This run uses the ASAP7 PDK with modified .lib files. The gates' delay, capacitance and power values were changed, so the results differ from those of the original ASAP7. The other PDK files (.lef, .gds, wire RC) are unchanged.

### config.mk
export PLATFORM = asap7
export DESIGN_NAME = fios_result_collector
export DESIGN_NICKNAME = d
export VERILOG_FILES = /design/src/rtl/fios_result_collector.sv
export SDC_FILE = /design/constraint.sdc
export NUM_CORES = 1
export LEC_CHECK = 0
export ABC_AREA = 0
export BUFFER_PORTS_ARGS = -buffer_cell BUFx2_ASAP7_75t_R
export CORE_MARGIN = 1
export CORE_UTILIZATION = 55
export CORNER = WC
export DETAILED_ROUTE_END_ITERATION = 10
export PLACE_DENSITY = 0.76
export SYNTH_ARGS = -nofsm -noshare
export SYNTH_HDL_FRONTEND = slang
export SYNTH_SLANG_ARGS = --single-unit
export WC_NLDM_LIB_FILES = /design/modified/asap7sc7p5t_AO_RVT_SS_nldm_211120.lib /design/modified/asap7sc7p5t_INVBUF_RVT_SS_nldm_220122.lib /design/modified/asap7sc7p5t_OA_RVT_SS_nldm_211120.lib /design/modified/asap7sc7p5t_SIMPLE_RVT_SS_nldm_211120.lib /design/modified/asap7sc7p5t_SEQ_RVT_SS_nldm_220123.lib
### constraint.sdc
# times in ps, capacitances in fF
create_clock -name clock_i -period 1615 [get_ports clock_i]
set_input_delay 242.25 -clock clock_i [delete_from_list [all_inputs] [get_ports clock_i]]
set_output_delay 242.25 -clock clock_i [all_outputs]
set_load 1 [all_outputs]
### src/rtl/fios_result_collector.sv
// Tail of the FIOS PE chain: resolves redundant carries, applies the final conditional
// subtraction of p, and presents the reduced result. Optional status flags: FIOS_COLLECT_STATUS_EN.
module fios_result_collector #(
   parameter int NB_WORDS = 8,
   parameter int WORD_W   = 17
) (
   input  logic                         clock_i,
   input  logic                         reset_i,
   input  logic                         res_valid_i,
   input  logic [WORD_W-1:0]            res_word_i,
   input  logic [WORD_W-1:0]            res_carry_i,
   input  logic                         res_last_i,
   input  logic [WORD_W-1:0]            p_word_i,
   output logic [WORD_W*NB_WORDS-1:0]   result_o,
   output logic                         result_valid_o,
   input  logic                         result_ready_i,
   output logic                         busy_o
`ifdef FIOS_COLLECT_STATUS_EN
   ,
   output logic                         err_last_o,
   output logic                         err_overflow_o
`endif
);

   localparam int                CNT_W     = $clog2(NB_WORDS);
   localparam logic [CNT_W-1:0]  LAST_WORD = CNT_W'(NB_WORDS - 1);

   typedef enum logic [1:0] {
      IDLE    = 2'd0,
      COLLECT = 2'd1,
      FINAL   = 2'd2,
      DONE    = 2'd3
   } state_t;

   state_t               state;
   logic [CNT_W-1:0]     cnt;
   logic [WORD_W:0]      carry_acc;
   logic                 borrow;

   // Beats are registered once before being resolved, which sets the two-edge
   // gap between the last beat and result_valid_o.
   logic                 beat_valid;
   logic [WORD_W-1:0]    beat_word;
   logic [WORD_W-1:0]    beat_carry;
   logic                 beat_last;
   logic [WORD_W-1:0]    beat_p;

   logic [WORD_W-1:0]    raw_buf [NB_WORDS];
   logic [WORD_W-1:0]    sub_buf [NB_WORDS];

   logic                 handshake;
   logic                 accept;
   logic                 is_last_word;
   logic                 sel_sub;
   logic [WORD_W+1:0]    sum;
   logic [WORD_W:0]      acc_in;
   logic [WORD_W:0]      acc_next;
   logic [WORD_W:0]      diff;
   logic                 borrow_in;

   assign handshake    = result_valid_o & result_ready_i;
   assign accept       = beat_valid & ((state == IDLE) | (state == COLLECT));
   assign is_last_word = (cnt == LAST_WORD);
   assign sel_sub      = (carry_acc != '0) | ~borrow;

   // NOTE: every variable gets a default at the top of always_comb so no path can infer a latch.
   always_comb begin
      acc_in    = carry_acc;
      borrow_in = borrow;
      if (state == IDLE) begin
         acc_in    = '0;
         borrow_in = 1'b0;
      end
      sum      = {2'b00, beat_word} + {1'b0, acc_in};
      acc_next = {{(WORD_W-1){1'b0}}, sum[WORD_W+1:WORD_W]} + {1'b0, beat_carry};
      diff     = {1'b0, sum[WORD_W-1:0]} - {1'b0, beat_p} - {{WORD_W{1'b0}}, borrow_in};
   end

   // NOTE: the word buffers carry no reset; they are always written before FINAL reads them.
   always_ff @(posedge clock_i) begin
      if (accept) begin
         raw_buf[cnt] <= sum[WORD_W-1:0];
         sub_buf[cnt] <= diff[WORD_W-1:0];
      end
      beat_word  <= res_word_i;
      beat_carry <= res_carry_i;
      beat_last  <= res_last_i;
      beat_p     <= p_word_i;
   end

   // NOTE: sequential state uses non-blocking assignments so every register samples pre-edge values.
   always_ff @(posedge clock_i) begin
      if (reset_i) begin
         state          <= IDLE;
         cnt            <= '0;
         carry_acc      <= '0;
         borrow         <= 1'b0;
         beat_valid     <= 1'b0;
         result_o       <= '0;
         result_valid_o <= 1'b0;
         busy_o         <= 1'b0;
      end else begin
         // A beat presented on the handshake cycle is discarded outright.
         beat_valid <= res_valid_i & ~handshake;
         case (state)
            IDLE, COLLECT: begin
               if (accept) begin
                  carry_acc <= acc_next;
                  borrow    <= diff[WORD_W];
                  busy_o    <= 1'b1;
                  if (is_last_word) begin
                     cnt   <= '0;
                     state <= FINAL;
                  end else begin
                     cnt   <= cnt + CNT_W'(1);
                     state <= COLLECT;
                  end
               end
            end
            FINAL: begin
               for (int i = 0; i < NB_WORDS; i++) begin
                  result_o[i*WORD_W +: WORD_W] <= sel_sub ? sub_buf[i] : raw_buf[i];
               end
               result_valid_o <= 1'b1;
               busy_o         <= 1'b0;
               state          <= DONE;
            end
            DONE: begin
               if (handshake) begin
                  result_valid_o <= 1'b0;
                  carry_acc      <= '0;
                  borrow         <= 1'b0;
                  state          <= IDLE;
               end
            end
            default: state <= IDLE;
         endcase
      end
   end

`ifdef FIOS_COLLECT_STATUS_EN
   logic last_err;
   logic drop;

   assign last_err = accept & (beat_last != is_last_word);
   assign drop     = beat_valid & ((state == FINAL) | (state == DONE));

   always_ff @(posedge clock_i) begin
      if (reset_i) begin
         err_last_o     <= 1'b0;
         err_overflow_o <= 1'b0;
      end else begin
         if (last_err) err_last_o     <= 1'b1;
         if (drop)     err_overflow_o <= 1'b1;
      end
   end
`endif

endmodule

### asap7_excerpts/config.mk
# From asap7/config.mk (excerpt)
# A value set with ?= is a default, which the design's own settings replace.
export DONT_USE_CELLS          = *x1p*_ASAP7* *xp*_ASAP7*
export DONT_USE_CELLS          += SDF* ICG*
export PLACE_DENSITY ?= 0.60
export MIN_ROUTING_LAYER       ?= M2
export MIN_CLK_ROUTING_LAYER   ?= M4
export MAX_ROUTING_LAYER       ?= M7
### asap7_excerpts/tech.lef
# From asap7/lef/asap7_tech_1x_201209.lef (excerpt)
LAYER M2
  TYPE ROUTING ;
  DIRECTION HORIZONTAL ;
  WIDTH 0.018 ;
  PITCH 0.045 0.036 ;
END M2
LAYER M3
  TYPE ROUTING ;
  DIRECTION VERTICAL ;
  PITCH 0.036 ;
  WIDTH 0.018 ;
END M3
LAYER M4
  TYPE ROUTING ;
  DIRECTION HORIZONTAL ;
  PITCH 0.048 ;
  WIDTH 0.024 ;
END M4
LAYER M5
  TYPE ROUTING ;
  DIRECTION VERTICAL ;
  PITCH 0.048 ;
  WIDTH 0.024 ;
END M5
LAYER M6
  TYPE ROUTING ;
  DIRECTION HORIZONTAL ;
  PITCH 0.064 ;
  WIDTH 0.032 ;
END M6
LAYER M7
  TYPE ROUTING ;
  DIRECTION VERTICAL ;
  PITCH 0.064 ;
  WIDTH 0.032 ;
  TYPE ROUTING ;
  DIRECTION VERTICAL ;
END M7
# From asap7/lef/asap7sc7p5t_28_R_1x_220121a.lef (excerpt)
SITE asap7sc7p5t
  CLASS CORE ;
  SIZE 0.054 BY 0.270 ;
END asap7sc7p5t
### asap7_excerpts/setRC.tcl
# From asap7/setRC.tcl (excerpt)
# Resistance in kohm and capacitance in fF, per um of wire. Final timing uses extracted values instead.
set_layer_rc -layer M2 -resistance 4.62311E-02 -capacitance 1.84542E-01
set_layer_rc -layer M3 -resistance 3.63251E-02 -capacitance 1.53955E-01
set_layer_rc -layer M4 -resistance 2.03083E-02 -capacitance 1.89434E-01
set_layer_rc -layer M5 -resistance 1.93005E-02 -capacitance 1.71593E-01
set_layer_rc -layer M6 -resistance 1.18619E-02 -capacitance 1.76146E-01
set_layer_rc -layer M7 -resistance 1.25311E-02 -capacitance 1.47030E-01
set_wire_rc -signal -resistance 3.23151E-02 -capacitance 1.73323E-01
set_wire_rc -clock -resistance 5.13971E-02 -capacitance 1.44549E-01
### asap7_excerpts/modified/cells.lib
/* modified .lib: these are not the original PDK's values */
/* An excerpt, not the whole library; the values are the modified ones that the flow read. Cells:
   for some kinds of gate, the type with the most total area after synthesis of run 1. It also
   covers part of the worst setup path after synthesis of run 1. Some of that path's arcs have their
   delay table, with only the index points near the path's slews and loads. Of an arc's conditions,
   only those that set its delay on the path are kept. Further tables are examples, with their first
   few index points only. All files have the units and conditions of the first. Other cells,
   attributes and tables are omitted. */
/* /design/modified/asap7sc7p5t_AO_RVT_SS_nldm_211120.lib (modified) */
library (asap7sc7p5t_AO_RVT_SS_nldm_211120) {
  delay_model : table_lookup;
  capacitive_load_unit (1,ff);
  leakage_power_unit : "1pW";
  time_unit : "1ps";
  voltage_unit : "1V";
  nom_voltage : 0.63;
  lu_table_template (delay_template_7x7_x1) {
    variable_1 : input_net_transition;
    variable_2 : total_output_net_capacitance;
  }
  power_lut_template (power_template_7x7_x1) {
    variable_1 : input_transition_time;
    variable_2 : total_output_net_capacitance;
  }
  cell (AO21x1_ASAP7_75t_R) {
    area : 0.08748;
    leakage_power () {
      value : 797.785;
    }
    pin (Y) {
      direction : output;
      function : "(A1 * A2) + (B)";
      internal_power () {
        related_pin : "B";
        when : "(!A1 * !A2)";
        rise_power (power_template_7x7_x1) {
          index_1 ("5, 10");
          index_2 ("0.72, 1.44, 2.88");
          values ( \
            "0.0536688, 0.0554294, 0.0567749", \
            "0.0521142, 0.0539429, 0.0554156" \
          );
        }
      }
    }
    pin (A1) {
      direction : input;
      capacitance : 0.421895;
    }
    pin (A2) {
      direction : input;
      capacitance : 0.433167;
    }
    pin (B) {
      direction : input;
      capacitance : 0.433896;
    }
  }
  cell (AO221x1_ASAP7_75t_R) {
    area : 0.1458;
    pin (Y) {
      direction : output;
      function : "(A1 * A2) + (B1 * B2) + (C)";
      timing () {
        related_pin : "B1";
        timing_sense : positive_unate;
        timing_type : combinational;
        when : "(A1 * !A2 * B2 * !C)";
        cell_rise (delay_template_7x7_x1) {
          index_1 ("5, 10, 20, 40");
          index_2 ("0.72, 1.44");
          values ( \
            "27.1322, 31.9006", \
            "28.3028, 33.066", \
            "30.7981, 35.5486", \
            "36.2048, 40.9441" \
          );
        }
      }
    }
    pin (A1) {
      direction : input;
      capacitance : 0.358467;
    }
    pin (A2) {
      direction : input;
      capacitance : 0.331828;
    }
    pin (B1) {
      direction : input;
      capacitance : 0.396598;
    }
    pin (B2) {
      direction : input;
      capacitance : 0.36987;
    }
    pin (C) {
      direction : input;
      capacitance : 0.367274;
    }
  }
}
/* /design/modified/asap7sc7p5t_INVBUF_RVT_SS_nldm_220122.lib (modified) */
library (asap7sc7p5t_INVBUF_RVT_SS_nldm_211120) {
  lu_table_template (delay_template_7x7_x1) {
    variable_1 : input_net_transition;
    variable_2 : total_output_net_capacitance;
  }
  power_lut_template (power_template_7x7_x1) {
    variable_1 : input_transition_time;
    variable_2 : total_output_net_capacitance;
  }
  cell (BUFx2_ASAP7_75t_R) {
    area : 0.0729;
    leakage_power () {
      value : 1150.4;
    }
    pin (Y) {
      direction : output;
      function : "A";
      timing () {
        related_pin : "A";
        timing_sense : positive_unate;
        timing_type : combinational;
        cell_rise (delay_template_7x7_x1) {
          index_1 ("10, 20");
          index_2 ("1.44, 2.88, 5.76, 11.52");
          values ( \
            "28.1455, 33.8394, 44.0699, 64.147", \
            "31.9898, 37.6323, 47.9787, 67.9771" \
          );
        }
      }
      internal_power () {
        related_pin : "A";
        rise_power (power_template_7x7_x1) {
          index_1 ("5, 10");
          index_2 ("1.44, 2.88, 5.76");
          values ( \
            "0.125979, 0.131717, 0.136208", \
            "0.124238, 0.129783, 0.134322" \
          );
        }
      }
    }
    pin (A) {
      direction : input;
      capacitance : 0.531825;
    }
  }
  cell (INVx1_ASAP7_75t_R) {
    area : 0.04374;
    leakage_power () {
      value : 268.72;
    }
    pin (Y) {
      direction : output;
      function : "!A";
      timing () {
        related_pin : "A";
        timing_sense : negative_unate;
        timing_type : combinational;
        cell_fall (delay_template_7x7_x1) {
          index_1 ("20, 40, 80, 160");
          index_2 ("0.72, 1.44");
          values ( \
            "14.7866, 19.1622", \
            "19.9388, 26.1222", \
            "26.8893, 35.8029", \
            "36.3871, 48.6955" \
          );
        }
      }
    }
    pin (A) {
      direction : input;
      capacitance : 0.630855;
    }
  }
}
/* /design/modified/asap7sc7p5t_OA_RVT_SS_nldm_211120.lib (modified) */
library (asap7sc7p5t_OA_RVT_SS_nldm_211120) {
  lu_table_template (delay_template_7x7_x1) {
    variable_1 : input_net_transition;
    variable_2 : total_output_net_capacitance;
  }
  cell (OA211x2_ASAP7_75t_R) {
    area : 0.11664;
    pin (Y) {
      direction : output;
      function : "(A1 * B * C) + (A2 * B * C)";
      timing () {
        related_pin : "C";
        timing_sense : positive_unate;
        timing_type : combinational;
        when : "(A1 * A2 * B)";
        cell_fall (delay_template_7x7_x1) {
          index_1 ("20, 40, 80");
          index_2 ("1.44, 2.88");
          values ( \
            "49.4098, 54.5693", \
            "55.4965, 60.627", \
            "67.8433, 72.9092" \
          );
        }
      }
    }
    pin (A1) {
      direction : input;
      capacitance : 0.434417;
    }
    pin (A2) {
      direction : input;
      capacitance : 0.462147;
    }
    pin (B) {
      direction : input;
      capacitance : 0.350344;
    }
    pin (C) {
      direction : input;
      capacitance : 0.36015;
    }
  }
  cell (OAI22x1_ASAP7_75t_R) {
    area : 0.1458;
    leakage_power () {
      value : 1204.57;
    }
    pin (Y) {
      direction : output;
      function : "(!A1 * !A2) + (!B1 * !B2)";
    }
    pin (A1) {
      direction : input;
      capacitance : 0.946918;
    }
    pin (A2) {
      direction : input;
      capacitance : 1.0798;
    }
    pin (B1) {
      direction : input;
      capacitance : 0.864167;
    }
    pin (B2) {
      direction : input;
      capacitance : 0.996931;
    }
  }
}
/* /design/modified/asap7sc7p5t_SIMPLE_RVT_SS_nldm_211120.lib (modified) */
library (asap7sc7p5t_SIMPLE_RVT_SS_nldm_211120) {
  lu_table_template (delay_template_7x7_x1) {
    variable_1 : input_net_transition;
    variable_2 : total_output_net_capacitance;
  }
  cell (AND2x2_ASAP7_75t_R) {
    area : 0.08748;
    leakage_power () {
      value : 1377.66;
    }
    pin (Y) {
      direction : output;
      function : "(A * B)";
      timing () {
        related_pin : "A";
        timing_sense : positive_unate;
        timing_type : combinational;
        cell_rise (delay_template_7x7_x1) {
          index_1 ("5, 10");
          index_2 ("1.44, 2.88, 5.76");
          values ( \
            "21.8153, 26.1895, 33.8939", \
            "22.9147, 27.2867, 34.9964" \
          );
        }
      }
    }
    pin (A) {
      direction : input;
      capacitance : 0.447496;
    }
    pin (B) {
      direction : input;
      capacitance : 0.490388;
    }
  }
  cell (FAx1_ASAP7_75t_R) {
    area : 0.20412;
    pin (CON) {
      direction : output;
      function : "(!A * !B) + (!A * !CI) + (!B * !CI)";
      timing () {
        related_pin : "B";
        timing_sense : negative_unate;
        timing_type : combinational;
        when : "(A * !CI)";
        cell_fall (delay_template_7x7_x1) {
          index_1 ("10, 20, 40");
          index_2 ("0.72, 1.44, 2.88");
          values ( \
            "17.4721, 22.2635, 31.6297", \
            "19.8398, 24.6718, 33.9899", \
            "24.7147, 29.6089, 39.0308" \
          );
        }
      }
    }
    pin (SN) {
      direction : output;
      function : "(A * B * !CI) + (A * !B * CI) + (!A * B * CI) + (!A * !B * !CI)";
    }
    pin (A) {
      direction : input;
      capacitance : 1.41239;
    }
    pin (B) {
      direction : input;
      capacitance : 1.54541;
    }
    pin (CI) {
      direction : input;
      capacitance : 1.17272;
    }
  }
  cell (MAJx2_ASAP7_75t_R) {
    area : 0.13122;
    leakage_power () {
      value : 1372.23;
    }
    pin (Y) {
      direction : output;
      function : "(A * B) + (A * C) + (B * C)";
    }
    pin (A) {
      direction : input;
      capacitance : 0.466939;
    }
    pin (B) {
      direction : input;
      capacitance : 0.878833;
    }
    pin (C) {
      direction : input;
      capacitance : 0.741402;
    }
  }
  cell (NAND2x1_ASAP7_75t_R) {
    area : 0.08748;
    leakage_power () {
      value : 397.761;
    }
    pin (Y) {
      direction : output;
      function : "(!A) + (!B)";
      timing () {
        related_pin : "A";
        timing_sense : negative_unate;
        timing_type : combinational;
        cell_rise (delay_template_7x7_x1) {
          index_1 ("5, 10");
          index_2 ("0.72, 1.44");
          values ( \
            "16.6058, 21.8713", \
            "18.4298, 23.7405" \
          );
        }
      }
    }
    pin (A) {
      direction : input;
      capacitance : 0.693674;
    }
    pin (B) {
      direction : input;
      capacitance : 0.693333;
    }
  }
  cell (NOR2x1_ASAP7_75t_R) {
    area : 0.08748;
    leakage_power () {
      value : 716.841;
    }
    pin (Y) {
      direction : output;
      function : "(!A * !B)";
      timing () {
        related_pin : "A";
        timing_sense : negative_unate;
        timing_type : combinational;
        cell_rise (delay_template_7x7_x1) {
          index_1 ("5, 10, 20");
          index_2 ("0.72, 1.44, 2.88");
          values ( \
            "16.0364, 21.384, 31.9625", \
            "17.9133, 23.3006, 33.9226", \
            "21.1625, 26.5901, 37.2767" \
          );
        }
      }
    }
    pin (A) {
      direction : input;
      capacitance : 0.78037;
    }
    pin (B) {
      direction : input;
      capacitance : 0.793193;
    }
  }
  cell (OR2x2_ASAP7_75t_R) {
    area : 0.08748;
    leakage_power () {
      value : 937.43;
    }
    pin (Y) {
      direction : output;
      function : "(A) + (B)";
    }
    pin (A) {
      direction : input;
      capacitance : 0.510877;
    }
    pin (B) {
      direction : input;
      capacitance : 0.525767;
    }
  }
  cell (OR4x1_ASAP7_75t_R) {
    area : 0.10206;
    pin (Y) {
      direction : output;
      function : "(A) + (B) + (C) + (D)";
      timing () {
        related_pin : "B";
        timing_sense : positive_unate;
        timing_type : combinational;
        cell_fall (delay_template_7x7_x1) {
          index_1 ("80, 160");
          index_2 ("0.72, 1.44, 2.88");
          values ( \
            "61.2496, 67.0647, 76.2621", \
            "71.5791, 77.5328, 87.1213" \
          );
        }
      }
    }
    pin (A) {
      direction : input;
      capacitance : 0.598307;
    }
    pin (B) {
      direction : input;
      capacitance : 0.55067;
    }
    pin (C) {
      direction : input;
      capacitance : 0.546321;
    }
    pin (D) {
      direction : input;
      capacitance : 0.566942;
    }
  }
  cell (XNOR2x2_ASAP7_75t_R) {
    area : 0.16038;
    leakage_power () {
      value : 1246.38;
    }
    pin (Y) {
      direction : output;
      function : "(A * B) + (!A * !B)";
      timing () {
        related_pin : "A";
        timing_sense : positive_unate;
        timing_type : combinational;
        when : "B";
        cell_rise (delay_template_7x7_x1) {
          index_1 ("5, 10");
          index_2 ("1.44, 2.88");
          values ( \
            "20.9468, 24.8126", \
            "21.8161, 25.6833" \
          );
        }
      }
    }
    pin (A) {
      direction : input;
      capacitance : 0.775884;
    }
    pin (B) {
      direction : input;
      capacitance : 0.73856;
    }
  }
}
/* /design/modified/asap7sc7p5t_SEQ_RVT_SS_nldm_220123.lib (modified) */
library (asap7sc7p5t_SEQ_RVT_SS_nldm_220123) {
  lu_table_template (delay_template_7x7) {
    variable_1 : input_net_transition;
    variable_2 : total_output_net_capacitance;
  }
  power_lut_template (passive_power_template_7x1) {
    variable_1 : input_transition_time;
  }
  cell (DFFHQNx1_ASAP7_75t_R) {
    area : 0.2916;
    leakage_power () {
      value : 2077.84;
    }
    pin (QN) {
      direction : output;
      function : "IQN";
      timing () {
        related_pin : "CLK";
        timing_sense : non_unate;
        timing_type : rising_edge;
        cell_rise (delay_template_7x7) {
          index_1 ("5, 10");
          index_2 ("1.44, 2.88, 5.76, 11.52");
          values ( \
            "70.4119, 81.9231, 101.345, 136.304", \
            "72.0696, 83.5861, 103.005, 137.967" \
          );
        }
      }
    }
    pin (CLK) {
      direction : input;
      capacitance : 0.35731;
      internal_power () {
        when : "(!D * !QN)";
        fall_power (passive_power_template_7x1) {
          index_1 ("5, 10, 20");
          values ( \
            "0.288833, 0.287487, 0.284865" \
          );
        }
      }
    }
    pin (D) {
      direction : input;
      capacitance : 0.419781;
    }
    ff (IQN,IQNN) {
      clocked_on : "CLK";
      next_state : "!D";
    }
  }
}
# results with the modified .lib
# Word level (Yosys, flattened, before mapping)
# Memory sizes are Yosys's and may differ from the RTL's.
# Index checks and enable logic that the tools add are counted.
[totals] reg_bits=214 latch_bits=0 ramBits=272 romBits=0 inputBits=56 output_inout_bits=138 elab_cells=68 mem_count=2
[memory_table] memory="raw_buf" words=8 word_bits=17 read_ports=8 rd_clocked_by_memory_dff=0 wr=1 line="48" source="logic [WORD_W-1:0] raw_buf [NB_WORDS];"
[memory_table] memory="sub_buf" words=8 word_bits=17 read_ports=8 rd_clocked_by_memory_dff=0 wr=1 line="49" source="logic [WORD_W-1:0] sub_buf [NB_WORDS];"
[op_classes] n_addsub=5 mul=0 div=0 magnitude_cmp=0 eq_ne=6 shifts=0 n_mux=26 bitwise_logic=7 n_reduce_logical=11
[ops] cell="17-bit 2-to-1 mux" count=8
[ops] cell="18-bit 2-to-1 mux" count=3
[ops] cell="18-bit one-hot mux with 2 select lines" count=1
[ops] cell="17-bit by 18-bit adder with 19-bit output" count=1
[ops] cell="2-bit by 17-bit adder with 18-bit output" count=1
[ops] cell="18-bit nonzero test" count=1
[ops] cell="17-bit by 17-bit subtractor with 18-bit output" count=1
[ops] cell="18-bit by 1-bit subtractor with 18-bit output" count=1
[ops] cell="2-bit AND reduction" count=4
[ops] cell="1-bit 2-to-1 mux" count=6
[ops] cell="2-bit 2-to-1 mux" count=3
[ops] cell="1-bit one-hot mux with 2 select lines" count=3
[ops] cell="2-bit one-hot mux with 3 select lines" count=1
[ops] cell="2-bit nonzero test" count=3
[ops] cell="2-bit equality test, second input constant" count=2
[ops] cell="2-bit inequality test, second input constant" count=2
[ops] cell="3-bit by 1-bit adder with 3-bit output, second input constant" count=1
[ops] cell="1-bit AND" count=3
[ops] cell="3-bit equality test, second input constant" count=1
[ops] cell="3-bit 2-to-1 mux" count=1
[ops] cell="3-bit AND reduction" count=1
[ops] cell="2-bit by 1-bit equality test with 1-bit output, second input constant" count=1
[ops] cell="2-bit zero test" count=1
[ops] cell="1-bit NOT" count=2
[ops] cell="other kinds (2)" count=3

# Logic depth before layout (Yosys ltp)
# Gate-level depths: netlist of run 1.
[depth] word_depth=7 ltp_mapped=20 ltp_nobuf=17

# Worst setup path before layout of run 1
# OpenSTA, ideal clock, no wires.
[synth_path] path_type="register to register" start="register state[1]" end="memory sub_buf[0][16]" setup_time_ps=7.4 arrival_time_ps=843.5 t_required_ps=1607.6 slack_ps=764.2 stages_incl_launch_ff=21 path_buffers=5 synth_period_minus_slack_ps=850.8 path_cell_list="DFFHQNx1 BUFx6f BUFx6f BUFx2 AO21x1 BUFx2 FAx1 FAx1 INVx1 OA211x2 OA33x2 OA31x2 OA211x2 OAI21x1 AO21x1 AO221x1 AO32x1 AOI221x1 OR4x1 OA211x2 BUFx6f"
[synth_between] elab_chain_len=5 elab_cells_between_ends=11 classes_between="3 x add/sub; 1 x eq/ne; 4 x mux; 2 x bitwise; 1 x reduce/logical"
[synth_lines] element="from (decl)" line="35" source="state_t state;"
[synth_lines] element="from (signal assigned)" line="94" source="state <= IDLE;"
[synth_lines] element="from (signal assigned)" line="113" source="state <= FINAL;"
[synth_lines] element="from (signal assigned)" line="116" source="state <= COLLECT;"
[synth_lines] element="2-bit zero test or 2-bit by 1-bit equality test with 1-bit output (tied branches)" line="62, 70"
[synth_lines] element="18-bit 2-to-1 mux or 1-bit OR (tied branches)" line="70, 62"
[synth_lines] element="17-bit by 18-bit adder with 19-bit output or 1-bit AND (tied branches)" line="74, 62"
[synth_lines] element="17-bit by 17-bit subtractor with 18-bit output or 1-bit 2-to-1 mux (tied branches)" line="76, 81"
[synth_lines] element="18-bit by 1-bit subtractor with 18-bit output or 1-bit 2-to-1 mux (tied branches)" line="76, 83"
[synth_lines] element="to (decl)" line="49"
# Several ways; a longest one is shown, not always the timed one.

# Worst setup path after layout of run 1
[layout_path] start="register state[0]" end="memory sub_buf[7][16]"
# The elaborated chain is that of the path after synthesis.

# Use of the excerpt's cells after synthesis of run 1
[synth_cell_usage] lib_cell="DFFHQNx1" count=486 area_um2=141.718
[synth_cell_usage] lib_cell="AO21x1" count=401 area_um2=35.079
[synth_cell_usage] lib_cell="BUFx2" count=354 area_um2=25.807
[synth_cell_usage] lib_cell="NOR2x1" count=238 area_um2=20.820
[synth_cell_usage] lib_cell="OAI22x1" count=141 area_um2=20.558
[synth_cell_usage] lib_cell="AND2x2" count=178 area_um2=15.571
[synth_cell_usage] lib_cell="NAND2x1" count=103 area_um2=9.010
[synth_cell_usage] lib_cell="XNOR2x2" count=55 area_um2=8.821
[synth_cell_usage] lib_cell="INVx1" count=196 area_um2=8.573
[synth_cell_usage] lib_cell="OR2x2" count=45 area_um2=3.937
[synth_cell_usage] lib_cell="OA211x2" count=28 area_um2=3.266
[synth_cell_usage] lib_cell="OR4x1" count=20 area_um2=2.041
[synth_cell_usage] lib_cell="MAJx2" count=15 area_um2=1.968
[synth_cell_usage] lib_cell="AO221x1" count=8 area_um2=1.166
[synth_cell_usage] lib_cell="FAx1" count=3 area_um2=0.612
[synth_cell_usage] lib_cell="types not in the excerpt (33)" count=333 area_um2=40.489
[synth_cell_usage] lib_cell="total" count=2604 area_um2=339.437

# Worst setup path after synthesis of run 1, arc by arc
# OpenSTA, ideal clock, no wires.
[synth_path_start] path_type="register to register" launch_clock_arrival_ps=0.0
[synth_arcs] lib_cell="DFFHQNx1" pins="CLK->QN" edge_in_out="rise->rise" input_slew_ps=0.0 output_load_fF=4.73 cell_delay_ps=92.7 out_arrival_ps=92.7
[synth_arcs] lib_cell="BUFx6f" pins="A->Y" edge_in_out="rise->rise" input_slew_ps=76.8 output_load_fF=4.97 cell_delay_ps=47.1 out_arrival_ps=139.9
[synth_arcs] lib_cell="BUFx6f" pins="A->Y" edge_in_out="rise->rise" input_slew_ps=21.9 output_load_fF=4.10 cell_delay_ps=30.3 out_arrival_ps=170.2
[synth_arcs] lib_cell="BUFx2" pins="A->Y" edge_in_out="rise->rise" input_slew_ps=17.3 output_load_fF=5.17 cell_delay_ps=44.8 out_arrival_ps=215.0
[synth_arcs] lib_cell="AO21x1" pins="A1->Y" edge_in_out="rise->rise" input_slew_ps=45.2 output_load_fF=0.53 cell_delay_ps=25.9 out_arrival_ps=240.9
[synth_arcs] lib_cell="BUFx2" pins="A->Y" edge_in_out="rise->rise" input_slew_ps=12.8 output_load_fF=1.54 cell_delay_ps=29.6 out_arrival_ps=270.5
[synth_arcs] lib_cell="FAx1" pins="B->CON" edge_in_out="rise->fall" input_slew_ps=18.7 output_load_fF=1.17 cell_delay_ps=22.6 out_arrival_ps=293.1
[synth_arcs] lib_cell="FAx1" pins="CI->CON" edge_in_out="fall->rise" input_slew_ps=31.7 output_load_fF=2.63 cell_delay_ps=44.2 out_arrival_ps=337.3
[synth_arcs] lib_cell="INVx1" pins="A->Y" edge_in_out="rise->fall" input_slew_ps=76.7 output_load_fF=0.35 cell_delay_ps=21.9 out_arrival_ps=359.2
[synth_arcs] lib_cell="OA211x2" pins="C->Y" edge_in_out="fall->fall" input_slew_ps=23.5 output_load_fF=0.49 cell_delay_ps=47.1 out_arrival_ps=406.3
[synth_arcs] lib_cell="OA33x2" pins="B1->Y" edge_in_out="fall->fall" input_slew_ps=16.1 output_load_fF=2.07 cell_delay_ps=52.0 out_arrival_ps=458.3
[synth_arcs] lib_cell="OA31x2" pins="A2->Y" edge_in_out="fall->fall" input_slew_ps=24.8 output_load_fF=1.25 cell_delay_ps=33.0 out_arrival_ps=491.4
[synth_arcs] lib_cell="OA211x2" pins="A2->Y" edge_in_out="fall->fall" input_slew_ps=16.1 output_load_fF=1.61 cell_delay_ps=42.8 out_arrival_ps=534.2
[synth_arcs] lib_cell="OAI21x1" pins="A2->Y" edge_in_out="fall->rise" input_slew_ps=20.8 output_load_fF=1.53 cell_delay_ps=19.9 out_arrival_ps=554.1
[synth_arcs] lib_cell="AO21x1" pins="A2->Y" edge_in_out="rise->rise" input_slew_ps=30.7 output_load_fF=0.82 cell_delay_ps=26.7 out_arrival_ps=580.8
[synth_arcs] lib_cell="AO221x1" pins="B1->Y" edge_in_out="rise->rise" input_slew_ps=15.5 output_load_fF=1.01 cell_delay_ps=31.6 out_arrival_ps=612.4
[synth_arcs] lib_cell="AO32x1" pins="A2->Y" edge_in_out="rise->rise" input_slew_ps=21.0 output_load_fF=1.41 cell_delay_ps=34.4 out_arrival_ps=646.8
[synth_arcs] lib_cell="AOI221x1" pins="B2->Y" edge_in_out="rise->fall" input_slew_ps=24.8 output_load_fF=6.57 cell_delay_ps=60.9 out_arrival_ps=707.7
[synth_arcs] lib_cell="OR4x1" pins="B->Y" edge_in_out="fall->fall" input_slew_ps=113.2 output_load_fF=0.35 cell_delay_ps=62.5 out_arrival_ps=770.2
[synth_arcs] lib_cell="OA211x2" pins="B->Y" edge_in_out="fall->fall" input_slew_ps=18.6 output_load_fF=1.17 cell_delay_ps=45.9 out_arrival_ps=816.1
[synth_arcs] lib_cell="BUFx6f" pins="A->Y" edge_in_out="fall->fall" input_slew_ps=19.0 output_load_fF=0.41 cell_delay_ps=27.4 out_arrival_ps=843.5
[synth_path_end] arrival_time_ps=843.5 t_required_ps=1607.6 slack_ps=764.2

# results with the modified .lib
==> metrics.md, run 1 <==
| Metric | Value |
|---|---|
| Final Max Slew Viols | `0` |
| Main synth FF type | `DFFHQNx1` |
| Worst reg2reg path depth | `18` |
| Post-Synthesis Cells | `2604` |
| Slew headroom | `0.0118` |
| Min-delay src | `sub_buf[4][0]$_DFFE_PP_` |
| Crit-path cells | `BUFx2 -> NAND2x2 -> AND3x1 -> XNOR2x2 -> INVx1 -> FAx1 -> INVx1 -> OA211x2 -> OA33x2 -> OA31x2 -> OA211x2 -> OAI21x1 -> AO21x1 -> AO221x1 -> AO32x1 -> AOI221x1 -> NOR2x2 -> OA211x2` |
| Total number of yosys warnings | `1` |
| Leak pwr | `~2.6 uW` |
| Reg clk slew, reported paths | `27 ps` |
| Core Area | `between 600 and 700 um^2` |
| Sequential share of power | `0.457` |
| Hold path cells | `1` |
| WL M2 | `2.58 mm` |
| CP endpoint kind | `register` |
| Clock Latency Late Sink | `155 ps` |
| DRC violation total after the first TritonRoute iteration | `roughly 590` |
| Commonest cells after routing, fill and taps aside | `486 x DFFHQNx1, 400 x AO21x1, 238 x NOR2x1` |
| Actual slew at the worst max-slew pin | `about 320 ps` |
| Dpl ws | `637 ps` |
| PwrDens | `between 1000 and 1500 nW/um^2` |
| Reg-to-reg critical path endpoint | `sub_buf[7][16]$_DFFE_PP_` |
| Share of cells above drive strength 1 | `0.292` |
| Fraction of the yosys area taken by sequential cells | `0.418` |
| Dominant cell type by area after synthesis | `DFFHQNx1` |
| Global Route Usage Sum | `0.109` |
| CP peak stage delay | `125 ps` |
| Sw Ratio | `0.321` |
| Main area contributors after synthesis | `DFFHQNx1 42%, AO21x1 10%, BUFx2 7.6%` |
| Wire length of the first global-routing pass | `10.2 mm` |
| Final min period | `around 1000 ps` |
| CTS Buffer Depth | `3` |
| Clock power share | `0.338` |
| DIE AREA | `720 um^2` |
| Reg-to-reg setup timing slack | `slightly above 600 ps` |
| Status | `finished clean` |
| P_int | `327 uW` |
| Area growth, synth to finish | `0.666%` |
| Synth cell types | `48` |
| Syn_area_per_cell | `0.130 um^2` |
| Avg Vias per Cell | `7.82` |
| Syn Nets | `2663` |
| Worst hold path class | `register to register` |
| Period utilization | `0.625` |
| Post-synth top area share | `0.418` |
| Detailed Place HPWL | `4.68 mm` |
| Worst Path Required | `1743 ps` |
| Slowest stage cell, crit path | `NAND2x2` |
| Setup slack after layout | `between 600 and 700 ps` |
| Reg2Reg Launch Point | `state[0]$_SDFFE_PP0P_` |
| WP data arrival | `1138 ps` |
| Top cell by count, worst path | `OA211x2` |
| Hold buffers post-CTS | `0` |
| Gate power share | `0.204` |
| Overflow after GRT | `0` |
| Max-cap viol count | `0` |
| Vias | `about 21000` |
| Total negative setup slack | `0 ps` |
| Critical Path Start Type | `register` |
| Async S/R FF share, synth | `0` |
| Ant. Diodes | `0` |
| Die X-Extent | `26.8 um` |
| Placer congestion estimate | `approximately 0.57` |
| Initial DRT Pass Iterations | `6` |
| Drt drc | `0` |
| # setup viols final | `0` |
| Antenna-violating nets left | `0` |
| WL final | `6.80 mm` |
| Number of global-route vias before repair | `18900` |
| Commonest non-fill, non-tap cell in the layout | `DFFHQNx1` |
| Number of setup buffers added after CTS | `0` |
| Post-CTS sizing | `0` |
| FMAX | `990 MHz` |
| Wire per inst | `2.55 um` |
| Final hold violations | `0` |
| Max Used Layer | `M5` |
| Num ports | `194` |
| Critical path type | `register to register` |
| FF+latch count, synth | `roughly 490` |
| Clock skew | `17.8 ps` |
| Synth Cell Area | `approximately 340 um^2` |
| Hold Path End | `sub_buf[4][0]$_DFFE_PP_` |
| Die Y | `26.8 um` |
| Clock sinks | `486` |
| Root buffer cell | `BUFx8` |
| M3 routed WL | `3.46 mm` |
| Max VDD drop | `approximately 0.76 mV` |
| CP Max Fanout | `28` |
| Port bufs | `192` |
| Final nets | `2528` |
| Num CTS Buffers | `24` |
| RSZ-0062 raised after global routing | `no` |
| Initial core utilization | `0.557` |
| Site Rows | `91` |
| M4 routed WL | `561 um` |
| Psw | `~160 uW` |
| CTS tree | `built` |
| CP startpoint | `state[0]$_SDFFE_PP0P_` |
| Largest net degree at the start of global routing | `99` |
| H-tree Lvls | `1` |
[stage by stage]
step / hold WS (ps) / power (uW) / instance area [um^2] / std cells / utilization
after global routing: 69.0 / 499 / 342 / 2669 / 0.561
after detailed placement: 65.9 / 326 / 332 / 2625 / 0.545
after floorplan: 63.3 / 323 / 339 / 2604 / -
after global placement: 65.0 / 324 / 332 / 2625 / 0.545
final: 65.1 / 485 / 342 / 2669 / 0.561
after CTS: 65.7 / 486 / 342 / 2669 / 0.561
[final cells by class]
class / count / area, um^2
Tap cell: 182 / 5.31
Fill cell: 2941 / 267
Clock inverter: 13 / 1.53
Inverter: 197 / 8.63
Clock buffer: 31 / 8.18
Multi-Input combinational cell: 1545 / 160
Timing Repair Buffer: 215 / 15.9
Sequential cell: 486 / 142
[sequential cells by signal, indices dropped and copies added, names as in the netlist]
register,count
result_o,136
carry_acc,18
borrow,1
beat_valid,1
result_valid_o,1
state,2
cnt,3
beat_word,17
beat_carry,17
sub_buf,136
busy_o,1
beat_p,17
raw_buf,136
[routing by layer]
metal	vias to the layer above	track usage
M3	1062	0.234
M4	179	0.0221
M2	11400	0.250
M6	0	0
M7	-	0
M5	0	0.0208
M1	8176	-
[power groups by stage]
stage          combinational, uW  sequential (uW)  clock (uW)
2_1_floorplan               98.4              225           0
3_3_place_gp                96.8              227           0
3_5_place_dp                98.1              228           0
4_1_cts                     98.5              222         165
5_1_grt                      104              223         172
6_report                    99.2              222         164
[synthesized netlist by cell type, drive strengths merged (25+ instances only)]
| cell | count |
|---|---|
| NAND2 | 106 |
| OA211 | 28 |
| OR2 | 45 |
| AND3 | 25 |
| NOR2 | 239 |
| DFFHQN | 486 |
| BUF | 376 |
| AND2 | 179 |
| OR3 | 32 |
| XOR2 | 31 |
| XNOR2 | 58 |
| OA21 | 88 |
| AO21 | 402 |
| INV | 197 |
| OAI22 | 141 |
[how the worst max path moves through the flow]
stage	end	slack, ps	cells after the start
2_1_floorplan	sub_buf[0][16]$_DFFE_PP_	764	20
3_5_place_dp	sub_buf[7][16]$_DFFE_PP_	637	18
5_1_grt	sub_buf[7][16]$_DFFE_PP_	585	18
4_1_cts	sub_buf[7][16]$_DFFE_PP_	629	18
3_3_place_gp	sub_buf[2][16]$_DFFE_PP_	648	18
6_report	sub_buf[7][16]$_DFFE_PP_	605	18
[kinds of logic after synthesis]
logic type                 count (synthesis)  synth area share
DFF                                      486             0.418
AOI/OAI and AO/OA                        763             0.244
adders and majority gates                 18           0.00760
xor gates and xnor gates                  89            0.0422
and+or+nand+nor                          675             0.179
buffers and inverters                    573             0.110
[worst max-delay path, delay by kind of cell, from the launching register on]
| family | cells | cell delay (ps) |
|---|---|---|
| and+or+nand+nor | 3 | 236 |
| buffers and inverters | 3 | 144 |
| xor gates and xnor gates | 1 | 42 |
| adders and majority gates | 1 | 54 |
| AOI/OAI and AO/OA | 10 | 424 |
| DFF | 1 | 69 |
No activity file was read; power rests on OpenSTA's default activity.
==> run 2: changes to the inputs <==
- PLACE_DENSITY: 0.76 -> 0.79
- clock period: 1615 -> 842 ps (I/O delays scaled with it)
# results with the modified .lib
==> run 2 against run 1 <==
The flow now finishes with violations (slew limit). Utilization is 1.2 points higher. Non-clock buffer count is 97 higher. Sequential share of layout area is 0.87 points lower. Cell area is 2.2% higher. Power is 91% higher. Register-to-register slack worse by 560 ps. Largest power group unchanged. Flip-flop and latch count stayed put. Critical path depth is 4 lower. Global-route usage is 0.10 points higher. Clock power is 88% higher. Sequential power is 91% higher. First-iteration DRC count is 17% higher.
==> metrics.md, run 2 (synthesized netlist as in run 1, its figures left out) <==
| Metric | Value |
|---|---|
| Clock power share | `0.333 (was 0.338)` |
| DIE AREA | `720 um^2 (unchanged)` |
| Drt drc | `0 (unchanged)` |
| CTS tree | `built (unchanged)` |
| Actual slew at the worst max-slew pin | `348 ps (was 316 ps)` |
| Core Area | `609 um^2 (unchanged)` |
| Vias | `21400 (was 20900)` |
| Sw Ratio | `0.319 (was 0.321)` |
| Number of global-route vias before repair | `19400 (was 18900)` |
| Final hold violations | `0 (unchanged)` |
| # setup viols final | `0 (unchanged)` |
| Root buffer cell | `BUFx8 (unchanged)` |
| Total negative setup slack | `0 ps (unchanged)` |
| PwrDens | `2660 nW/um^2 (was 1420 nW/um^2)` |
| Psw | `296 uW (was 156 uW)` |
| H-tree Lvls | `1 (unchanged)` |
| P_int | `629 uW (was 327 uW)` |
| Period utilization | `0.951 (was 0.625)` |
| Reg2Reg Launch Point | `state[0]$_SDFFE_PP0P_ (unchanged)` |
| Final nets | `2625 (was 2528)` |
| Multi-input gate area | `160 um^2 (unchanged)` |
| Critical path type | `register to register (unchanged)` |
| Wire per inst | `2.48 um (was 2.55 um)` |
| CP Max Fanout | `29 (was 28)` |
| Die X-Extent | `26.8 um (unchanged)` |
| Final core utilization | `0.573 (was 0.561)` |
| CP startpoint | `state[0]$_SDFFE_PP0P_ (unchanged)` |
| Max-cap viol count | `0 (unchanged)` |
| Clock skew | `19.2 ps (was 17.8 ps)` |
| Reg clk slew, reported paths | `26 ps (was 27 ps)` |
| Commonest cells after routing, fill and taps aside | `486 x DFFHQNx1, 400 x AO21x1, 295 x BUFx2 (was 486 x DFFHQNx1, 400 x AO21x1, 238 x NOR2x1)` |
| Num CTS Buffers | `24 (unchanged)` |
| Wire length of the first global-routing pass | `10.3 mm (was 10.2 mm)` |
| Overflow after GRT | `0 (unchanged)` |
| RSZ-0062 raised after global routing | `no (unchanged)` |
| Share of cells above drive strength 1 | `0.319 (was 0.292)` |
| Global Route Usage Sum | `0.110 (was 0.109)` |
| Register Area | `142 um^2 (unchanged)` |
| Antenna-violating nets left | `0 (unchanged)` |
| WL final | `6.86 mm (was 6.80 mm)` |
| Clock Latency Late Sink | `157 ps (was 155 ps)` |
| Gate power share | `0.208 (was 0.204)` |
| FILL cells | `2890 (was 2941)` |
| Status | `complete, but fails checks (was finished clean)` |
| Area growth, synth to finish | `2.83% (was 0.666%)` |
| Max VDD drop | `1.39 mV (was 0.761 mV)` |
| Initial DRT Pass Iterations | `4 (was 6)` |
| Site Rows | `91 (unchanged)` |
| Final Max Slew Viols | `35 (was 0)` |
| DRC violation total after the first TritonRoute iteration | `688 (was 586)` |
| Critical Path Start Type | `register (unchanged)` |
| Port bufs | `192 (unchanged)` |
| Worst Path Required | `987 ps (was 1743 ps)` |
| Commonest non-fill, non-tap cell in the layout | `DFFHQNx1 (unchanged)` |
| Ant. Diodes | `0 (unchanged)` |
| Regs by FF count | `raw_buf: 136 flops, result_o: 136 flops, sub_buf: 136 flops (unchanged)` |
| Worst hold path class | `input pin to register (was register to register)` |
| CP endpoint kind | `register (unchanged)` |
| Min-delay src | `res_word_i[11] (was sub_buf[4][0]$_DFFE_PP_)` |
| Largest net degree at the start of global routing | `137 (was 99)` |
| Worst hold slack | `5.58 ps (was 65.1 ps)` |
| Clock sinks | `486 (unchanged)` |
| Die Y | `26.8 um (unchanged)` |
| CTS Buffer Depth | `3 (unchanged)` |
| Initial core utilization | `0.557 (unchanged)` |
| Placer congestion estimate | `0.578 (was 0.573)` |
| Slew headroom | `-0.0881 (was 0.0118)` |
| Sequential share of power | `0.459 (was 0.457)` |
| Failing checks | `slew limit` |
| Final min period | `800 ps (was 1010 ps)` |
| FMAX | `1250 MHz (was 990 MHz)` |
| Num ports | `194 (unchanged)` |
| Avg Vias per Cell | `7.75 (was 7.82)` |
| WP data arrival | `945 ps (was 1138 ps)` |
| Leak pwr | `2.64 uW (was 2.57 uW)` |
| Detailed Place HPWL | `4.59 mm (was 4.68 mm)` |
==> run 2: path summary, 6_finish.rpt <==
kind,endpoint,slack (ps),cells after the start
setup / recovery,sub_buf[3][16]$_DFFE_PP_,42,14
hold / removal,beat_word[11]$_DFF_P_,6,2
setup reg to reg,sub_buf[3][16]$_DFFE_PP_,42,14
hold reg to reg,sub_buf[2][0]$_DFFE_PP_,65,1
==> run 2: what timing repair did <==
action | CTS | global route
resized for setup | 1 | 1
setup endpoints to repair | 9 | 16
setup buffers | 0 | 1
hold endpoints to repair | 52 | 25
gates cloned | 0 | 0
pin swaps | 0 | 1
hold buffers | 67 | 25
==> run 2: metal layers <==
metal,global-route usage,up-vias,wire length (um)
M3,0.235,1251,3460
M4,0.0180,195,601
M2,0.257,11600,2570
M6,0,2,1
M5,0.0215,4,219
M1,-,8372,-
M7,0.000771,-,5
==> run 2: power by group through the flow <==
stage / registers [uW] / logic, uW / clock network, uW
after floorplan: 430 / 187 / 0
after global placement: 436 / 184 / 0
after detailed placement: 437 / 186 / 0
after CTS: 425 / 191 / 312
after global routing: 428 / 202 / 327
final: 425 / 193 / 309
==> run 2: per-stage QoR <==
stage | cell area (um^2) | power [uW] | std cells | setup slack (ps)
finish | 349 | 927 | 2766 | 41.6
global route | 349 | 957 | 2766 | 17.3
CTS | 347 | 928 | 2740 | 4.28
detailed placement | 333 | 622 | 2629 | -1.50
global placement | 333 | 620 | 2629 | 15.5
floorplan | 340 | 618 | 2604 | 3.19
==> run 2: cell type report <==
class / instances / share of cell area
Inverter: 197 / 0.0247
Timing Repair Buffer: 312 / 0.0677
Clock buffer: 29 / 0.0229
Clock inverter: 15 / 0.00380
Multi-Input combinational cell: 1545 / 0.460
Sequential cell: 486 / 0.406
Tap cell: 182 / 0.0152
==> run 2: critical path: stages (launching register included) <==
cell,delay [ps]
DFFHQNx1,119
BUFx3,81
AND2x4,56
AO221x1,59
AOI21x1,25
AO33x2,73
OA211x2,74
OR2x2,51
XNOR2x1,16
AND3x1,27
AO32x1,35
AOI221x1,24
BUFx6f,42
OR4x1,53
OA211x2,45
==> run 3: changes to the inputs <==
- CORE_UTILIZATION: 55 -> 40
- PLACE_DENSITY: 0.79 -> default
# results with the modified .lib
==> run 3 against run 2 <==
The run now ends clean. Critical path depth grew 4. Setup slack lost 1.1 ps. Wire length grew 7.9%. Sequential power is essentially flat. Global-route usage shrank 2.1 points. First-iteration DRC count shrank 19%. Utilization shrank 15 points. Non-clock buffer count grew 14. Clock skew shrank 1.2 ps. Maximum frequency shrank 0.13%.
==> metrics.md, run 3 (synthesized netlist as in run 1, its figures left out) <==
| Metric | Value |
|---|---|
| Overflow after GRT | `0 (unchanged)` |
| Largest net degree at the start of global routing | `137 (unchanged)` |
| M3 routed WL | `3.70 mm (was 3.46 mm)` |
| Vias | `21400 (unchanged)` |
| Final nets | `2641 (was 2625)` |
| Slew headroom | `0.0917 (was -0.0881)` |
| Worst hold slack | `7.85 ps (was 5.58 ps)` |
| Commonest non-fill, non-tap cell in the layout | `DFFHQNx1 (unchanged)` |
| Crit-path cells | `NAND2x2 -> AND3x1 -> XNOR2x2 -> INVx1 -> FAx1 -> INVx1 -> OA211x2 -> OA33x2 -> OA31x2 -> OA211x2 -> OAI21x1 -> AO21x1 -> AO221x1 -> AO32x1 -> AOI221x1 -> BUFx6f -> OR4x1 -> OA211x2 (was BUFx3 -> AND2x4 -> AO221x1 -> AOI21x1 -> AO33x2 -> OA211x2 -> OR2x2 -> XNOR2x1 -> AND3x1 -> AO32x1 -> AOI221x1 -> BUFx6f -> OR4x1 -> OA211x2)` |
| Total negative setup slack | `0 ps (unchanged)` |
| CTS Buffer Depth | `3 (unchanged)` |
| Slowest stage cell, crit path | `DFFHQNx1 (unchanged)` |
| CP Max Fanout | `10 (was 29)` |
| Detailed Place HPWL | `4.96 mm (was 4.59 mm)` |
| Max VDD drop | `1.67 mV (was 1.39 mV)` |
| Global Route Usage Sum | `0.0894 (was 0.110)` |
| Port bufs | `192 (unchanged)` |
| Initial DRT Pass Iterations | `4 (unchanged)` |
| Commonest cells after routing, fill and taps aside | `486 x DFFHQNx1, 400 x AO21x1, 307 x BUFx2 (was 486 x DFFHQNx1, 400 x AO21x1, 295 x BUFx2)` |
| CP peak stage delay | `113 ps (was 119 ps)` |
| Avg Vias per Cell | `7.47 (was 7.75)` |
| Num CTS Buffers | `26 (was 24)` |
| Actual slew at the worst max-slew pin | `291 ps (was 348 ps)` |
| Root buffer cell | `BUFx8 (unchanged)` |
| WL M2 | `3.03 mm (was 2.57 mm)` |
| Number of global-route vias before repair | `19100 (was 19400)` |
| WP data arrival | `942 ps (was 945 ps)` |
| Share of cells above drive strength 1 | `0.324 (was 0.319)` |
| Final hold violations | `0 (unchanged)` |
| H-tree Lvls | `1 (unchanged)` |
| Top cell by count, worst path | `OA211x2 (unchanged)` |
| WL final | `7.40 mm (was 6.86 mm)` |
| Reg clk slew, reported paths | `26 ps (about the same)` |
| Max-cap viol count | `0 (unchanged)` |
| Clock skew | `18.0 ps (was 19.2 ps)` |
| Area growth, synth to finish | `4.30% (was 2.83%)` |
| Wire per inst | `2.58 um (was 2.48 um)` |
| CP bufs+invs | `3 (was 2)` |
| CP endpoint kind | `register (unchanged)` |
| Clock Latency Late Sink | `160 ps (was 157 ps)` |
| Regs by FF count | `raw_buf: 136 flops, result_o: 136 flops, sub_buf: 136 flops (unchanged)` |
| Num ports | `194 (unchanged)` |
| Top delay family on crit path | `compound AO/OA/AOI/OAI gates (unchanged)` |
| Ant. Diodes | `0 (unchanged)` |
| Initial core utilization | `0.404 (was 0.557)` |
| Core Area | `839 um^2 (was 609 um^2)` |
| Critical path type | `register to register (unchanged)` |
| Final core utilization | `0.422 (was 0.573)` |
| Critical Path Start Type | `register (unchanged)` |
| Leak pwr | `2.66 uW (was 2.64 uW)` |
| CTS tree | `built (unchanged)` |
| # setup viols final | `0 (unchanged)` |
| Final min period | `801 ps (was 800 ps)` |
| Status | `finished clean (was complete, but fails checks)` |
| Placed insts | `2718 (was 2629)` |
| Die X-Extent | `31.1 um (was 26.8 um)` |
| FMAX | `1250 MHz (about the same)` |
| RSZ-0062 raised after global routing | `no (unchanged)` |
| Final Max Slew Viols | `0 (was 35)` |
| DRC violation total after the first TritonRoute iteration | `559 (was 688)` |
| Period utilization | `0.952 (was 0.951)` |
| DIE AREA | `969 um^2 (was 720 um^2)` |
| M4 routed WL | `525 um (was 601 um)` |
| Site Rows | `107 (was 91)` |
| Drt drc | `0 (unchanged)` |
| PwrDens | `2700 nW/um^2 (was 2660 nW/um^2)` |
| Placer congestion estimate | `0.550 (was 0.578)` |
| Clock sinks | `486 (unchanged)` |
| Antenna-violating nets left | `0 (unchanged)` |
| Worst Path Required | `982 ps (was 987 ps)` |
| Wire length of the first global-routing pass | `10.9 mm (was 10.3 mm)` |
| Final non-filler cell total | `2868 (was 2766)` |
| Worst hold path class | `input pin to register (unchanged)` |
| Die Y | `31.1 um (was 26.8 um)` |
-- run 3: cell types whose count changed in the layout (fill, tap and decap cells not counted), sizes merged --
cell / before / now
BUF: 341 / 358
CKINVDC: 1 / 3
INV: 211 / 208
-- run 3: what timing repair did --
item | CTS | global route
resized for setup | 1 | 2
hold endpoints to repair | 52 | 3
pin swaps | 0 | 1
hold buffers | 99 | 3
endpoints found under the setup margin | 8 | 16
cloned | 0 | 0
setup buffers | 0 | 1
-- run 3: per-stage QoR --
stage	worst slack (ps)	total power, uW	area (um^2)
floorplan	3.19	618	340
global placement	12.7	625	335
detailed placement	4.44	626	335
CTS	7.00	960	353
global route	9.26	989	354
finish	40.6	955	354
-- run 3: worst paths after layout --
kind / startpoint / end / slack (ps) / cells past startpoint
worst max-delay path: state[0]$_SDFFE_PP0P_ / sub_buf[5][16]$_DFFE_PP_ / 41 / 18
worst min-delay path: p_word_i[15] / beat_p[15]$_DFF_P_ / 8 / 2
worst max register to register: state[0]$_SDFFE_PP0P_ / sub_buf[5][16]$_DFFE_PP_ / 41 / 18
worst min register to register: sub_buf[0][0]$_DFFE_PP_ / sub_buf[0][0]$_DFFE_PP_ / 65 / 1
-- run 3: layer usage --
layer / up-vias / track usage / part of all wire
M1: 8403 / - / -
M2: 11900 / 0.213 / 0.41
M3: 1021 / 0.190 / 0.50
M4: 146 / 0.0166 / 0.071
M5: 0 / 0.0122 / 0.021
M6: 0 / 0 / 0
M7: - / 0 / 0
-- run 3: report_power, final --
part | leakage (uW) | internal (uW) | switching (uW)
clock network | 0.122 | 161 | 171
registers | 0.965 | 393 | 30.7
logic | 1.58 | 88.8 | 106
total | 2.66 | 644 | 308
-- run 3: final cells by class --
cell class | instances | area (um^2)
multi-input combinational | 1545 | 160
clock buffer | 32 | 8.70
fill | 4018 | 485
sequential | 486 | 142
inverter | 197 | 8.63
timing repair buffer | 326 | 24.8
clock inverter | 14 | 1.90
tap | 268 | 7.81
